===== src/rtl/icache_miss_ctrl_pkg.sv =====
// rtl/icache_miss_ctrl_pkg.sv - shared widths and types for the icache line-fill controller
package icache_miss_ctrl_pkg;

    localparam int PA_WIDTH                  = 34;
    localparam int ICACHE_INDEX_WIDTH        = 7;
    localparam int ICACHE_TAG_WIDTH          = 22;
    localparam int ICACHE_BLOCK_SIZE         = 32;
    localparam int ICACHE_FETCH_WIDTH        = 16;
    localparam int ICACHE_BLOCK_OFFSET_WIDTH = 5;
    localparam int ICACHE_FETCH_BITS         = ICACHE_FETCH_WIDTH * 8;
    localparam int ICACHE_PA_BLK_WIDTH       = PA_WIDTH - ICACHE_BLOCK_OFFSET_WIDTH;
    // A line arrives as this many fetch-width beats; the FSM hard-codes two beat states.
    localparam int ICACHE_FILL_BEATS         = ICACHE_BLOCK_SIZE / ICACHE_FETCH_WIDTH;

    typedef enum logic [2:0] {
        IDLE,
        REQ,
        BEAT0,
        BEAT1,
        INSTALL
    } icache_miss_state_t;

    typedef struct packed {
        logic [ICACHE_TAG_WIDTH-1:0]   tag;
        logic [ICACHE_INDEX_WIDTH-1:0] index;
        logic                          way;
        logic                          blkoff;
    } icache_miss_req_t;

endpackage


===== src/rtl/icache_miss_ctrl.sv =====
// rtl/icache_miss_ctrl.sv - icache line-fill sequencer between icache and l2_cache
module icache_miss_ctrl
    import icache_miss_ctrl_pkg::*;
#(
    parameter bit FWD_CRITICAL = 1'b1
) (
    input  logic                           CLK,
    input  logic                           RST,
    input  logic                           miss_valid,
    output logic                           miss_ready,
    input  logic [ICACHE_TAG_WIDTH-1:0]    miss_tag,
    input  logic [ICACHE_INDEX_WIDTH-1:0]  miss_index,
    input  logic                           miss_way,
    input  logic                           miss_blkoff,
    input  logic                           kill,
    output logic                           l2_req_valid,
    input  logic                           l2_req_ready,
    output logic [ICACHE_PA_BLK_WIDTH-1:0] l2_req_pa_blk,
    output logic                           l2_req_blkoff,
    input  logic                           l2_resp_valid,
    input  logic [ICACHE_FETCH_BITS-1:0]   l2_resp_data,
    output logic                           data_we,
    output logic [ICACHE_INDEX_WIDTH-1:0]  data_index,
    output logic                           data_way,
    output logic                           data_blkoff,
    output logic [ICACHE_FETCH_BITS-1:0]   data_wdata,
    output logic                           tag_we,
    output logic [ICACHE_INDEX_WIDTH-1:0]  tag_index,
    output logic                           tag_way,
    output logic [ICACHE_TAG_WIDTH-1:0]    tag_wdata,
    output logic                           fwd_valid,
    output logic [ICACHE_FETCH_BITS-1:0]   fwd_data,
    output logic                           fill_done
);

    icache_miss_state_t state;
    icache_miss_state_t state_nxt;
    icache_miss_req_t   req_q;
    logic               killed;
    logic               accept;

    assign accept = miss_valid && miss_ready;

    // State register
    always_ff @(posedge CLK) begin
        if (RST) begin
            state <= IDLE;
        end else begin
            state <= state_nxt;
        end
    end

    // Latch the accepted miss; remember a redirect seen while the fill is in flight
    always_ff @(posedge CLK) begin
        if (RST) begin
            req_q  <= '0;
            killed <= 1'b0;
        end else if (accept) begin
            // A kill in the accept cycle targets the previous miss, so the new one starts clean.
            req_q  <= '{tag: miss_tag, index: miss_index, way: miss_way, blkoff: miss_blkoff};
            killed <= 1'b0;
        end else if (kill && (state != IDLE)) begin
            killed <= 1'b1;
        end
    end

    // Next-state: request, two beats, then install tag last
    always_comb begin
        state_nxt = state;
        case (state)
            IDLE:    if (accept)        state_nxt = REQ;
            REQ:     if (l2_req_ready)  state_nxt = BEAT0;
            BEAT0:   if (l2_resp_valid) state_nxt = BEAT1;
            BEAT1:   if (l2_resp_valid) state_nxt = INSTALL;
            INSTALL:                    state_nxt = IDLE;
            default:                    state_nxt = IDLE;
        endcase
    end

    // Outputs: array writes follow the response combinationally; write data is zero when idle
    always_comb begin
        miss_ready    = (state == IDLE);
        l2_req_valid  = (state == REQ);
        l2_req_pa_blk = {req_q.tag, req_q.index};
        l2_req_blkoff = req_q.blkoff;
        data_we       = 1'b0;
        data_index    = req_q.index;
        data_way      = req_q.way;
        data_blkoff   = req_q.blkoff;
        data_wdata    = '0;
        tag_we        = 1'b0;
        tag_index     = req_q.index;
        tag_way       = req_q.way;
        tag_wdata     = req_q.tag;
        fwd_valid     = 1'b0;
        fwd_data      = '0;
        fill_done     = 1'b0;
        case (state)
            BEAT0: begin
                if (l2_resp_valid) begin
                    data_we    = 1'b1;
                    data_wdata = l2_resp_data;
                    fwd_valid  = FWD_CRITICAL && !killed && !kill;
                    if (fwd_valid) begin
                        fwd_data = l2_resp_data;
                    end
                end
            end
            BEAT1: begin
                data_blkoff = ~req_q.blkoff;
                if (l2_resp_valid) begin
                    data_we    = 1'b1;
                    data_wdata = l2_resp_data;
                end
            end
            INSTALL: begin
                tag_we    = 1'b1;
                fill_done = !killed && !kill;
            end
            default: ;
        endcase
    end

endmodule


===== config.mk =====
export PLATFORM = asap7
export DESIGN_NAME = icache_miss_ctrl
export DESIGN_NICKNAME = d
export VERILOG_FILES = /design/src/rtl/icache_miss_ctrl_pkg.sv /design/src/rtl/icache_miss_ctrl.sv
export SDC_FILE = /design/constraint.sdc
export NUM_CORES = 1
export LEC_CHECK = 0
export BUFFER_PORTS_ARGS = -buffer_cell BUFx2_ASAP7_75t_R
export CELL_PAD_IN_SITES_DETAIL_PLACEMENT = 0
export CELL_PAD_IN_SITES_GLOBAL_PLACEMENT = 2
export CORE_MARGIN = 1.2
export CORE_UTILIZATION = 17
export CORNER = WC
export CTS_BUF_LIST = BUFx4_ASAP7_75t_R BUFx8_ASAP7_75t_R
export DETAILED_ROUTE_END_ITERATION = 10
export PLACE_DENSITY_LB_ADDON = 0.1
export SLEW_MARGIN = 20
export SYNTH_ARGS = -nofsm -noshare
export SYNTH_HDL_FRONTEND = slang
export SYNTH_SLANG_ARGS = --single-unit
export TNS_END_PERCENT = 50

===== constraint.sdc =====
# times in ps, capacitances in fF
create_clock -name CLK -period 405 [get_ports CLK]
set_input_delay 81 -clock CLK [delete_from_list [all_inputs] [get_ports CLK]]
set_output_delay 81 -clock CLK [all_outputs]
set_load 2 [all_outputs]

==> metrics.txt <==
kind of critical path reg2out; Cell Chain, Critical Path INVx2 -> AND5x2 -> BUFx12f -> BUFx6f -> AND2x2 -> BUFx2; Cell variety after synth 24; hold_ws 35.8 ps; Worst R2R Path Depth 5; power per cell area about 3200 mW/mm²; Commonest cells post-synth AND2x2 (205), BUFx2 (55), AND2x4 (52); Synth area leaders AND2x2 (30%), DFFHQNx1 (17%), AND2x4 (13%), BUFx6f (8.6%), BUFx2 (6.8%); dpl hpwl 2730 µm; Via density 5.36; Initial DRC Count 84; DRT Pass-1 Iters 3; WP data arrival 402 ps; Die X 21.1 µm; gate count after technology mapping about 520; largest net degree at the start of global routing 39; violated checks setup timing; root buffer cell BUFx4; Die H around 21 µm; area of the die 444 µm²; Max H-tree Level 2; DRC Markers 0; WP buf/inv 4; Fin. Hold Viols 0; fin crit period between 400 and 500 ps; Tot Pwr just over 0.0003 W; Synth Flop Type DFFHQNx1; post-synthesis sequential area ratio 0.172; Hold/Removal Path Class in2reg; Worst setup SP type flop; CP Depth 6; Post-synth ARST share 0; worst clock skew roughly 2.4 ps; final net count about 1,100; post-DR wirelength/cell roughly 2.8 µm; Avg Cell Area, Syn 0.113 µm²; maxcap violations 0; critical-path maximum fanout 8; Placeable Area about 340 µm²; Port Buffers roughly 500; Mapped Area 59.3 µm²; area leader, netlist AND2x2; CTS clk-pin slew, worst paths 32 ps; fmax approximately 2.1 GHz; Max Root-Sink Buffers 2; gr ovfl total 0; Num Clock Sinks 35; Max-slew headroom 0.677; vias in the first global route about 5,700; CP max stage delay 89 ps; CP required 324 ps; # fillers 1,795; crit end category output pin; CTS Buf Count 5; gpl congestion approximately 0.60; post-synth top area share 0.302; storage element area between 10 and 15 µm²; n_diodes 0; Starting Density 0.173; synth warn 1; syn_nets 688; CP max stage cell DFFHQNx1; gr usage total 0.0786; TritonCTS clock tree done; row count 68; hold path depth 3; register bit total from synthesis 35; flop2flop setup slack 41 ps; RSZ-0062 raised after global routing true; Final Cycle Share 1.19; area delta synth->final 62.7%; most common cell in the synthesized netlist AND2x2; routed vias 5,843; Final ANT Viol Nets 0; VDD IR max 1.57 mV; Lkg Pwr between 2000 and 2500 nW; Least-Margin Pin Slew slightly above 100 ps; share of layout cells above drive strength 1 0.910; drt total wl 3090 µm; cell family with most CP delay buffers and inverters; DP Worst Slack -30.5 ps; Worst-Skew Late Latency 79 ps; final worst slack -77.9 ps; Core Util, Final 0.282; Multi-input gate area 34.4 µm²; Setup-failing EPs final 261; # IOs 496; max-slew violations 0; first-pass GRT wire length 4110 µm; status finished, violations left
==> tightest hold or removal path, delay by kind of cell <==
family	cells	cell delay [ps]
buffers and inverters	1	23
AND/OR/NAND/NOR	2	34
==> final cells by class <==
type                       instances  area share
clock inverter                     1    0.000906
inverter                          37      0.0177
sequential                        35       0.106
clock buffer                       7     0.00891
timing repair buffer             532       0.470
tap                              136      0.0411
multi-input combinational        342       0.356
==> final timing paths <==
| kind | startpoint | to |
|---|---|---|
| worst max-delay path | state[1] | fwd_data[80] |
| worst min-delay path | RST | killed |
| worst max register to register | state[0] | tag_wdata[13] |
| worst min register to register | killed | killed |
==> routing by layer <==
layer | wire, µm | up-vias | global-route usage
M7 | 0 | - | 0
M6 | 0 | 0 | 0
M5 | 296 | 6 | 0.0352
M4 | 627 | 252 | 0.0778
M3 | 1230 | 571 | 0.147
M2 | 934 | 2645 | 0.129
M1 | - | 2369 | -
==> state kept, by name (all words and copies together) (netlist names) <==
| signal | count |
|---|---|
| tag_wdata | 22 |
| data_index | 7 |
| l2_req_blkoff | 1 |
| killed | 1 |
| state | 3 |
| data_way | 1 |
==> repair_timing <==
item                       CTS  global route
gates resized for setup    117            84
hold buffers                 0             0
cloned                       5             0
pin swaps                    8             4
setup buffers                4             0
setup endpoints to repair  262           263
==> cells by family after synthesis <==
group	Yosys count	share of synthesized area
AOI/OAI and AO/OA	35	0.0678
xor gates and xnor gates	2	0.00541
buffers and inverters	146	0.249
DFF	35	0.172
and+or+nand+nor	305	0.506
==> through the flow <==
step	cell area [µm²]	setup TNS [ps]	std cells
floorplan	59.3	0	523
global placement	89.2	-2925	1073
detailed placement	89.2	-3342	1073
CTS	94.6	-19404	1090
global route	96.5	-22132	1090
finish	96.5	-17206	1090
==> placed cells by master, fill, tap and decap left out, types with 2 or more instances in the layout <==
master	n
BUFx2	417
AND3x1	8
BUFx12f	9
AO21x1	2
AND2x4	52
OA211x2	32
OR3x1	2
BUFx4	5
OR2x2	31
BUFx6f	51
INVx1	35
BUFx3	50
DFFHQNx1	35
BUFx8	2
AND2x2	205
BUFx4f	3
XNOR2x2	2
BUFx10	2
==> power breakdown <==
group	switching (W)	total [W]	internal (W)
clock network	0.0000291	0.0000605	0.0000314
logic	0.0000672	0.000149	0.0000800
registers	0.00000262	0.0000956	0.0000929
(Power assumes the default switching activity.)
